<file path="src/rtl/fetch_queue.sv">
// rtl/fetch_queue.sv - run-ahead instruction fetch with a DEPTH-entry queue toward decode
// Issues sequential bus reads from an internal fetch PC; redirect flushes and retargets.
module fetch_queue #(
    parameter int          DEPTH    = 4,
    parameter logic [31:0] RESET_PC = 32'h0,
    parameter logic [31:0] PC_STEP  = 32'd4
) (
    input  logic                     clk,
    input  logic                     rst,
    input  logic                     enabled,
    output logic                     request_enable,
    output logic                     mode,
    output logic [31:0]              addr,
    output logic [31:0]              wdata,
    output logic [3:0]               wstrb,
    input  logic                     response_enable,
    input  logic [31:0]              data,
    input  logic                     redirect_valid,
    input  logic [31:0]              redirect_pc,
    output logic                     instr_valid,
    input  logic                     instr_ready,
    output logic [31:0]              instr_raw,
    output logic [31:0]              instr_pc,
    output logic [$clog2(DEPTH):0]   count
);

    localparam int             PW         = $clog2(DEPTH);
    localparam logic [PW:0]    FULL_COUNT = (PW+1)'(DEPTH);
    localparam logic [PW-1:0]  PTR_ONE    = PW'(1);
    localparam logic [PW:0]    CNT_ONE    = (PW+1)'(1);

    typedef enum logic [1:0] {
        ST_IDLE    = 2'd0,
        ST_WAIT    = 2'd1,
        ST_DISCARD = 2'd2
    } state_t;

    state_t         r_state;
    state_t         w_state_nxt;
    logic [31:0]    r_fetch_pc;
    logic [31:0]    r_req_pc;
    logic           r_req_en;
    logic [31:0]    r_mem_pc  [DEPTH];
    logic [31:0]    r_mem_raw [DEPTH];
    logic [PW-1:0]  r_wr_ptr;
    logic [PW-1:0]  r_rd_ptr;
    logic [PW:0]    r_count;
    logic           w_issue;
    logic           w_push;
    logic           w_pop;
    logic           w_full;
    logic           w_valid;

    assign w_full  = (r_count == FULL_COUNT);
    assign w_valid = (r_count != '0);
    assign w_pop   = w_valid && instr_ready && !redirect_valid;

    always_comb begin
        w_state_nxt = r_state;
        w_issue     = 1'b0;
        w_push      = 1'b0;
        case (r_state)
            ST_IDLE: begin
                // Only one access is ever outstanding, so a non-full queue always has room for it.
                if (enabled && !redirect_valid && !w_full) begin
                    w_issue     = 1'b1;
                    w_state_nxt = ST_WAIT;
                end
            end
            ST_WAIT: begin
                if (response_enable) begin
                    w_push      = !redirect_valid;
                    w_state_nxt = ST_IDLE;
                end else if (redirect_valid) begin
                    w_state_nxt = ST_DISCARD;
                end
            end
            ST_DISCARD: begin
                if (response_enable) begin
                    w_state_nxt = ST_IDLE;
                end
            end
            default: w_state_nxt = ST_IDLE;
        endcase
    end

    always_ff @(posedge clk) begin
        if (rst) begin
            r_state    <= ST_IDLE;
            r_fetch_pc <= RESET_PC;
            r_req_pc   <= '0;
            r_req_en   <= 1'b0;
            r_wr_ptr   <= '0;
            r_rd_ptr   <= '0;
            r_count    <= '0;
        end else begin
            r_state  <= w_state_nxt;
            r_req_en <= w_issue;
            if (w_issue) begin
                r_req_pc <= r_fetch_pc;
            end
            if (redirect_valid) begin
                r_fetch_pc <= redirect_pc & 32'hFFFF_FFFC;
                r_wr_ptr   <= '0;
                r_rd_ptr   <= '0;
                r_count    <= '0;
            end else begin
                if (w_issue) begin
                    r_fetch_pc <= r_fetch_pc + PC_STEP;
                end
                if (w_push) begin
                    r_wr_ptr <= r_wr_ptr + PTR_ONE;
                end
                if (w_pop) begin
                    r_rd_ptr <= r_rd_ptr + PTR_ONE;
                end
                case ({w_push, w_pop})
                    2'b10:   r_count <= r_count + CNT_ONE;
                    2'b01:   r_count <= r_count - CNT_ONE;
                    default: r_count <= r_count;
                endcase
            end
        end
    end

    always_ff @(posedge clk) begin
        if (w_push) begin
            r_mem_pc[r_wr_ptr]  <= r_req_pc;
            r_mem_raw[r_wr_ptr] <= data;
        end
    end

    assign request_enable = r_req_en;
    assign mode           = 1'b0;
    assign addr           = r_req_pc;
    assign wdata          = '0;
    assign wstrb          = '0;
    assign count          = r_count;
    assign instr_valid    = w_valid;
    assign instr_raw      = w_valid ? r_mem_raw[r_rd_ptr] : '0;
    assign instr_pc       = w_valid ? r_mem_pc[r_rd_ptr]  : '0;

endmodule

</file>
<file path="config.mk">
export PLATFORM = asap7
export DESIGN_NAME = fetch_queue
export DESIGN_NICKNAME = d
export VERILOG_FILES = /design/src/rtl/fetch_queue.sv
export SDC_FILE = /design/constraint.sdc
export NUM_CORES = 1
export LEC_CHECK = 0
export BUFFER_PORTS_ARGS = -buffer_cell BUFx4_ASAP7_75t_R
export CAP_MARGIN = 20
export CORE_ASPECT_RATIO = 1.5
export CORE_MARGIN = 1
export CORE_UTILIZATION = 50
export CORNER = BC
export CTS_CLUSTER_DIAMETER = 20
export DETAILED_ROUTE_END_ITERATION = 10
export GPL_TIMING_DRIVEN = 0
export PLACE_DENSITY_LB_ADDON = 0.05
export SYNTH_ARGS = -nofsm -noshare
export SYNTH_HDL_FRONTEND = slang
export SYNTH_SLANG_ARGS = --single-unit
</file>
<file path="constraint.sdc">
# times in ps, capacitances in fF
create_clock -name clk -period 230 [get_ports clk]
set_input_delay 46 -clock clk [delete_from_list [all_inputs] [get_ports clk]]
set_output_delay 46 -clock clk [all_outputs]
set_load 10 [all_outputs]
</file>
==> out/results.tsv, run 1 <==
metric	value	unit
finalHoldViolCount	0	
power.leakage	197.9	nW
wl	5.540	mm
wl_per_cell	2.475	µm
nFillCells	2386	
fin_tns_setup	-2921	ps
synth_warnings	1	
yosysMostFrequentCell	DFFHQNx1	
core_area	433.1	µm²
die_h	27.70	µm
drc	0	
crit_chain	BUFx6f -> BUFx12f -> BUFx12f -> NAND2x1 -> OA211x2 -> OA21x2 -> BUFx6f	
finish.instance_area	263.7	µm²
rsz0062_at_grt	true	
fin_skew	6.462	ps
firstDrtPassIters	4	
syn_area	220.2	µm²
grt_start_max_net_pins	26	
setup_viol	62	
die_w	19.14	µm
gp_congestion	0.5601	
hp-start	response_enable	
critPathSlowestCell	DFFHQNx1	
ys.flop_type	DFFHQNx1	
vias	16480	
final_util	60.89	%
fin_cells	2238	
port_buffers	163	
hold_class	input pin to register	
gr-total-overflow	0	
tightest_slew	53.18	ps
peakVddDrop	0.006670	V
cts_buffers	17	
synthCells	1761	
placed_area	244.1	µm²
max-cap-violations	0	
ys_seq_area_share	42.37	%
dp_hpwl	3.881	mm
worstPathMaxFanout	8	
synth-seq-cells	320	
power_density	18830	mW/mm²
synth_cell_types	34	
num_antenna_cells	0	
status	complete, but fails checks	
cts.clk_slew.worst_paths	14	ps
cts_sinks	320	
grt_usage	12.34	%
grt_pass1_vias	14890	
cts_tree	done	
grt_pass1_wl	8.242	mm
area_growth	19.73	%
required	184	ps
start_kind	register	
die_area	530.1	µm²
max_stage_delay	39	ps
synth.avg_cell_area	0.1251	µm²
viasPerCell	7.361	
postRouteAntennaNets	0	
clockBufferDepth	3	
layout_setup_ws	-54.73	ps
max_freq	3.512	GHz
layout-drive-gt1-share	43.80	%
htreeDepth	1	
period_needed	284.7	ps
fin_nets	2113	
place_inst	2152	
ys_top_cells_by_area	DFFHQNx1 (42%), OA21x2 (9.6%), NAND2x1 (9.6%), OA211x2 (8.4%), AO21x1 (5.6%)	
violations	negative setup slack	
pin_count	208	
yosys.area.top_type_share	42.37	%
start_util	50.86	%
slew_headroom	83.38	%
fp-row-count	94	
clockRootBuffer	BUFx8	
worst_setup_path_end_kind	output pin	
cp.arrival	239	ps
drtIter0Drc	291	
synthTopCellsByCount	DFFHQNx1 (320), NAND2x1 (241), OA21x2 (207)	
crit-reg2reg-launch	r_state[0]	
criticalPathCategory	register to output pin	
clock_latency	65	ps
finalCritPeriodShare	123.8	%
slew_viol_final	0	
async_flop_share	0	%
synth_top_cell_by_area	DFFHQNx1	
==> placed cells by master, fill, tap and decap left out, drive strengths merged, types with 2 or more instances in the layout <==
master and count:
OR4 16, NAND3 2, INV 187, OAI21 9, OA211 158, OR3 49
NAND2 241, XOR2 4, AND4 6, AO22 20, AOI211 3, DFFHQN 320
NOR2 89, TIELO 41, OR2 11, AND3 17, BUF 425, XNOR2 4
AO32 18, OA21 207, AO21 140, OR5 7, AND2 71
==> path summary, 6_finish.rpt <==
kind                            depth (start not counted)  slack, ps               end
worst max-delay path                                    7        -55       instr_pc[7]
worst min-delay path                                    3          8        r_state[1]
worst max register to register                          7          6  r_mem_raw[2][25]
worst min register to register                          2         40    r_mem_pc[2][5]
==> routing by layer <==
metal  GRT usage (%)  part of all wire [%]  wire length (µm)  up-vias
M7                 0                     0                 0        -
M6                 0                     0                 0        0
M5             2.358                   2.6               146        0
M4             2.743                   9.6               534       98
M3             27.42                    51              2842      931
M2             27.01                    36              2017     9084
M1                 -                     -                 -     6362
==> layout make-up <==
class	instances	area, µm²	area share, %
Buffer	178	16.91	6.413
Clock buffer	24	5.978	2.267
Clock inverter	2	0.1750	0.06635
Inverter	185	8.179	3.102
Multi-Input combinational cell	1077	106.1	40.23
Sequential cell	320	93.34	35.40
Tap cell	188	5.482	2.079
Tie cell	41	1.793	0.6800
Timing Repair Buffer	223	25.76	9.769
==> worst max-delay path, delay by kind of cell, from the launching register on <==
family | cells | cell delay (ps)
AO/OA/AOI/OAI | 2 | 45
buffers and inverters | 4 | 71
flip-flops | 1 | 39
AND/OR/NAND/NOR | 1 | 6
==> stage by stage <==
stage | hold WS [ps] | total power, mW | setup slack [ps]
6_report | 8.480 | 4.964 | -54.73
5_1_grt | 6.217 | 5.066 | -59.32
4_1_cts | 0.06361 | 4.960 | -50.85
3_5_place_dp | 44.52 | 3.536 | -32.32
3_3_place_gp | 44.52 | 3.530 | -31.66
2_1_floorplan | 43.01 | 3.378 | 13.83
==> flip-flops by register name, indices dropped and copies added, names as in the netlist, named ones only <==
name / cells
addr: 30
count: 3
r_fetch_pc: 30
r_mem_pc: 120
r_mem_raw: 128
r_rd_ptr: 2
r_state: 2
r_wr_ptr: 2
request_enable: 1
==> cell families after synthesis <==
logic type | share of synthesized area [%]
AOI/OAI and AO/OA | 26.75
xor gates and xnor gates | 0.5892
buffers and inverters | 9.665
DFF | 42.37
other | 0.01986
and+or+nand+nor | 20.61
==> power by group <==
part	total [mW]	internal [mW]	switching (mW)
Combinational	0.982	0.550	0.432
Sequential	2.53	2.37	0.159
Clock	1.45	0.722	0.732
Total	4.96	3.64	1.32
==> timing repair <==
item                       CTS  global route
pin swaps                   24            16
setup buffers               11             3
cloned                      12             0
setup endpoints to repair  179           118
hold endpoints to repair    51             8
hold buffers                30             4
resized for setup          252            22
Power figures use the tool's default switching activity.
==> inputs of run 2 (changes only) <==
--- a/config.mk
+++ b/config.mk
@@ -11,9 +11,10 @@
 export CORE_MARGIN = 1
 export CORE_UTILIZATION = 50
 export CORNER = BC
+export CTS_BUF_LIST = BUFx4_ASAP7_75t_R BUFx8_ASAP7_75t_R
 export CTS_CLUSTER_DIAMETER = 20
 export DETAILED_ROUTE_END_ITERATION = 10
-export GPL_TIMING_DRIVEN = 0
+export GPL_TIMING_DRIVEN = 1
 export PLACE_DENSITY_LB_ADDON = 0.05
 export SYNTH_ARGS = -nofsm -noshare
 export SYNTH_HDL_FRONTEND = slang
==> constraint.sdc (replaced) <==
# times in ps, capacitances in fF
create_clock -name clk -period 310 [get_ports clk]
set_input_delay 62 -clock clk [delete_from_list [all_inputs] [get_ports clk]]
set_output_delay 62 -clock clk [all_outputs]
set_load 10 [all_outputs]
==> out/results.tsv, run 2 (synthesis gave the netlist of run 1 again) <==
metric	value	unit	change
worst_setup_path_end_kind	output pin		unchanged
start_util	50.86	%	unchanged
top_register	r_mem_raw		unchanged
grt_start_max_net_pins	65		was 26
cts_tree	done		unchanged
max_stage_delay	45	ps	was 39 ps
die_h	27.70	µm	unchanged
cp.arrival	253	ps	was 239 ps
vias	15280		was 16.48k
grt_pass1_vias	13800		was 14.89k
layout-drive-gt1-share	39.22	%	was 43.80%
num_antenna_cells	0		unchanged
hold_class	input pin to register		unchanged
pin_count	208		unchanged
wl	4.770	mm	was 5.540 mm
gp_congestion	0.5324		was 0.5601
crit_chain	INVx1 -> BUFx10 -> OA211x2 -> OA21x2 -> BUFx4		was BUFx6f -> BUFx12f -> BUFx12f -> NAND2x1 -> OA211x2 -> OA21x2 -> BUFx6f
critPathSlowestCell	OA211x2		was DFFHQNx1
intPower	2.891	mW	was 3.642 mW
total_power	3.872	mW	was 4.964 mW
finalHoldViolCount	0		unchanged
clockRootBuffer	BUFx8		unchanged
drc	0		unchanged
power_frac_seq	48.6	%	was 50.9%
period_needed	315.4	ps	
die_w	19.14	µm	unchanged
core_area	433.1	µm²	unchanged
worstPathMaxFanout	46		was 8
ff2ff_setup_slack	69	ps	was 6 ps
critPathTopFamily	compound AO/OA/AOI/OAI gates		was buffers and inverters
status	complete, but fails checks		unchanged
hold_buffers	0		was 30
area_growth	12.99	%	was 19.73%
power_density	15560	mW/mm²	was 18830 mW/mm²
slew_viol_final	0		unchanged
htreeDepth	2		was 1
criticalPathCategory	register to output pin		unchanged
finalCritPeriodShare	101.7	%	
max_freq	3.171	GHz	
mostFrequentLayoutCells	DFFHQNx1 (317), NAND2x1 (236), OA21x2 (207)		was DFFHQNx1 (318), NAND2x1 (236), OA21x2 (207)
postRouteAntennaNets	0		unchanged
gr-total-overflow	0		unchanged
firstDrtPassIters	4		unchanged
required	248	ps	was 184 ps
violations	negative setup slack		unchanged
layout_setup_ws	-5.392	ps	was -54.73 ps
fin_nets	1939		was 2113
start_kind	register		unchanged
pre_cts_ws	36.88	ps	was -32.32 ps
cts_sinks	320		unchanged
fin_skew	3.917	ps	was 6.462 ps
crit_buf_inv	3		was 4
wl_per_cell	2.293	µm	was 2.475 µm
port_buffers	164		was 163
clock_latency	62	ps	was 65 ps
largest_reg_flops	128		unchanged
tightest_slew	113.4	ps	was 53.18 ps
pwr-share-clk	33.9	%	was 29.3%
cts.clk_slew.worst_paths	12	ps	was 14 ps
viasPerCell	7.346		was 7.361
top_regs	r_mem_raw x128, r_mem_pc x120		unchanged
power.leakage	175.6	nW	was 197.9 nW
finish.instance_area	248.9	µm²	was 263.7 µm²
max-cap-violations	0		unchanged
cts_buffers	37		was 17
dp_hpwl	2.952	mm	was 3.881 mm
placed_area	235.7	µm²	was 244.1 µm²
peakVddDrop	0.004026	V	was 0.006670 V
final_common_cell	DFFHQNx1		unchanged
swShare	25.33	%	was 26.64%
comb_power_share	17.5	%	was 19.8%
setup_viol	5		was 62
slew_headroom	64.55	%	was 83.38%
grt_usage	10.46	%	was 12.34%
p_sw	0.9808	mW	was 1.323 mW
grt_pass1_wl	7.168	mm	was 8.242 mm
fp-row-count	94		unchanged
die_area	530.1	µm²	unchanged
rsz0062_at_grt	true		unchanged
clockBufferDepth	3		unchanged
drtIter0Drc	366		was 291
[run 2: cell types whose count changed in the layout (fill, tap and decap cells not counted), moves of 16 or more]
cell,previous run,this run
BUFx2,168,0
BUFx4,99,154
BUFx12f,21,2
BUFx4f,23,7
BUFx8,3,45
BUFx6f,73,27
[run 2: metal layers]
layer	routed length (µm)	part of all wire, %	global-route usage [%]	vias up
M6	0	0	0	0
M3	2297	48	21.22	821
M4	469	9.8	2.891	114
M1	-	-	-	6029
M5	116	2.4	2.144	0
M7	0	0	0	-
M2	1886	40	24.74	8316
[run 2: layout make-up]
class	instances	area (µm²)
well taps	188	5.482
clock buffers	57	9.098
fillers	2371	184.2
repair buffers	207	24.29
clock inverters	5	0.5686
inverters	185	8.121
flip-flops and latches	320	93.37
multi-input cells	1077	106.1
tie cells	41	1.793
[run 2: final timing paths]
path / from / to / cells after the start
max reg2reg: r_wr_ptr[1] / r_mem_raw[2][30] / 5
max: register / instr_pc[19] / 5
min reg2reg: addr[5] / r_mem_pc[2][5] / 2
min: rst / r_fetch_pc[6] / 2
[run 2: metrics by stage]
stage	std cells	hold WS, ps	utilization (%)	TNS (ps)
floorplan	1801	43.01	-	0
global placement	2007	44.44	54.43	0
detailed placement	2007	44.49	54.43	0
CTS	2074	14.09	57.02	-10.16
global route	2080	14.94	57.46	-135.8
finish	2080	18.26	57.46	-22.45
[run 2: what timing repair did]
action | 4_1_cts | 5_1_grt
setup buffers | 3 | 3
setup endpoints to repair | 48 | 61
pin swaps | 37 | 21
gates resized for setup | 30 | 32
gates cloned | 2 | 4
[run 2: power groups by stage]
stage	clock [mW]	sequential, mW	combinational, mW
3_5_place_dp	0	1.93	0.672
3_3_place_gp	0	1.93	0.668
4_1_cts	1.33	1.88	0.676
6_report	1.31	1.88	0.677
5_1_grt	1.37	1.89	0.704
2_1_floorplan	0	1.91	0.592
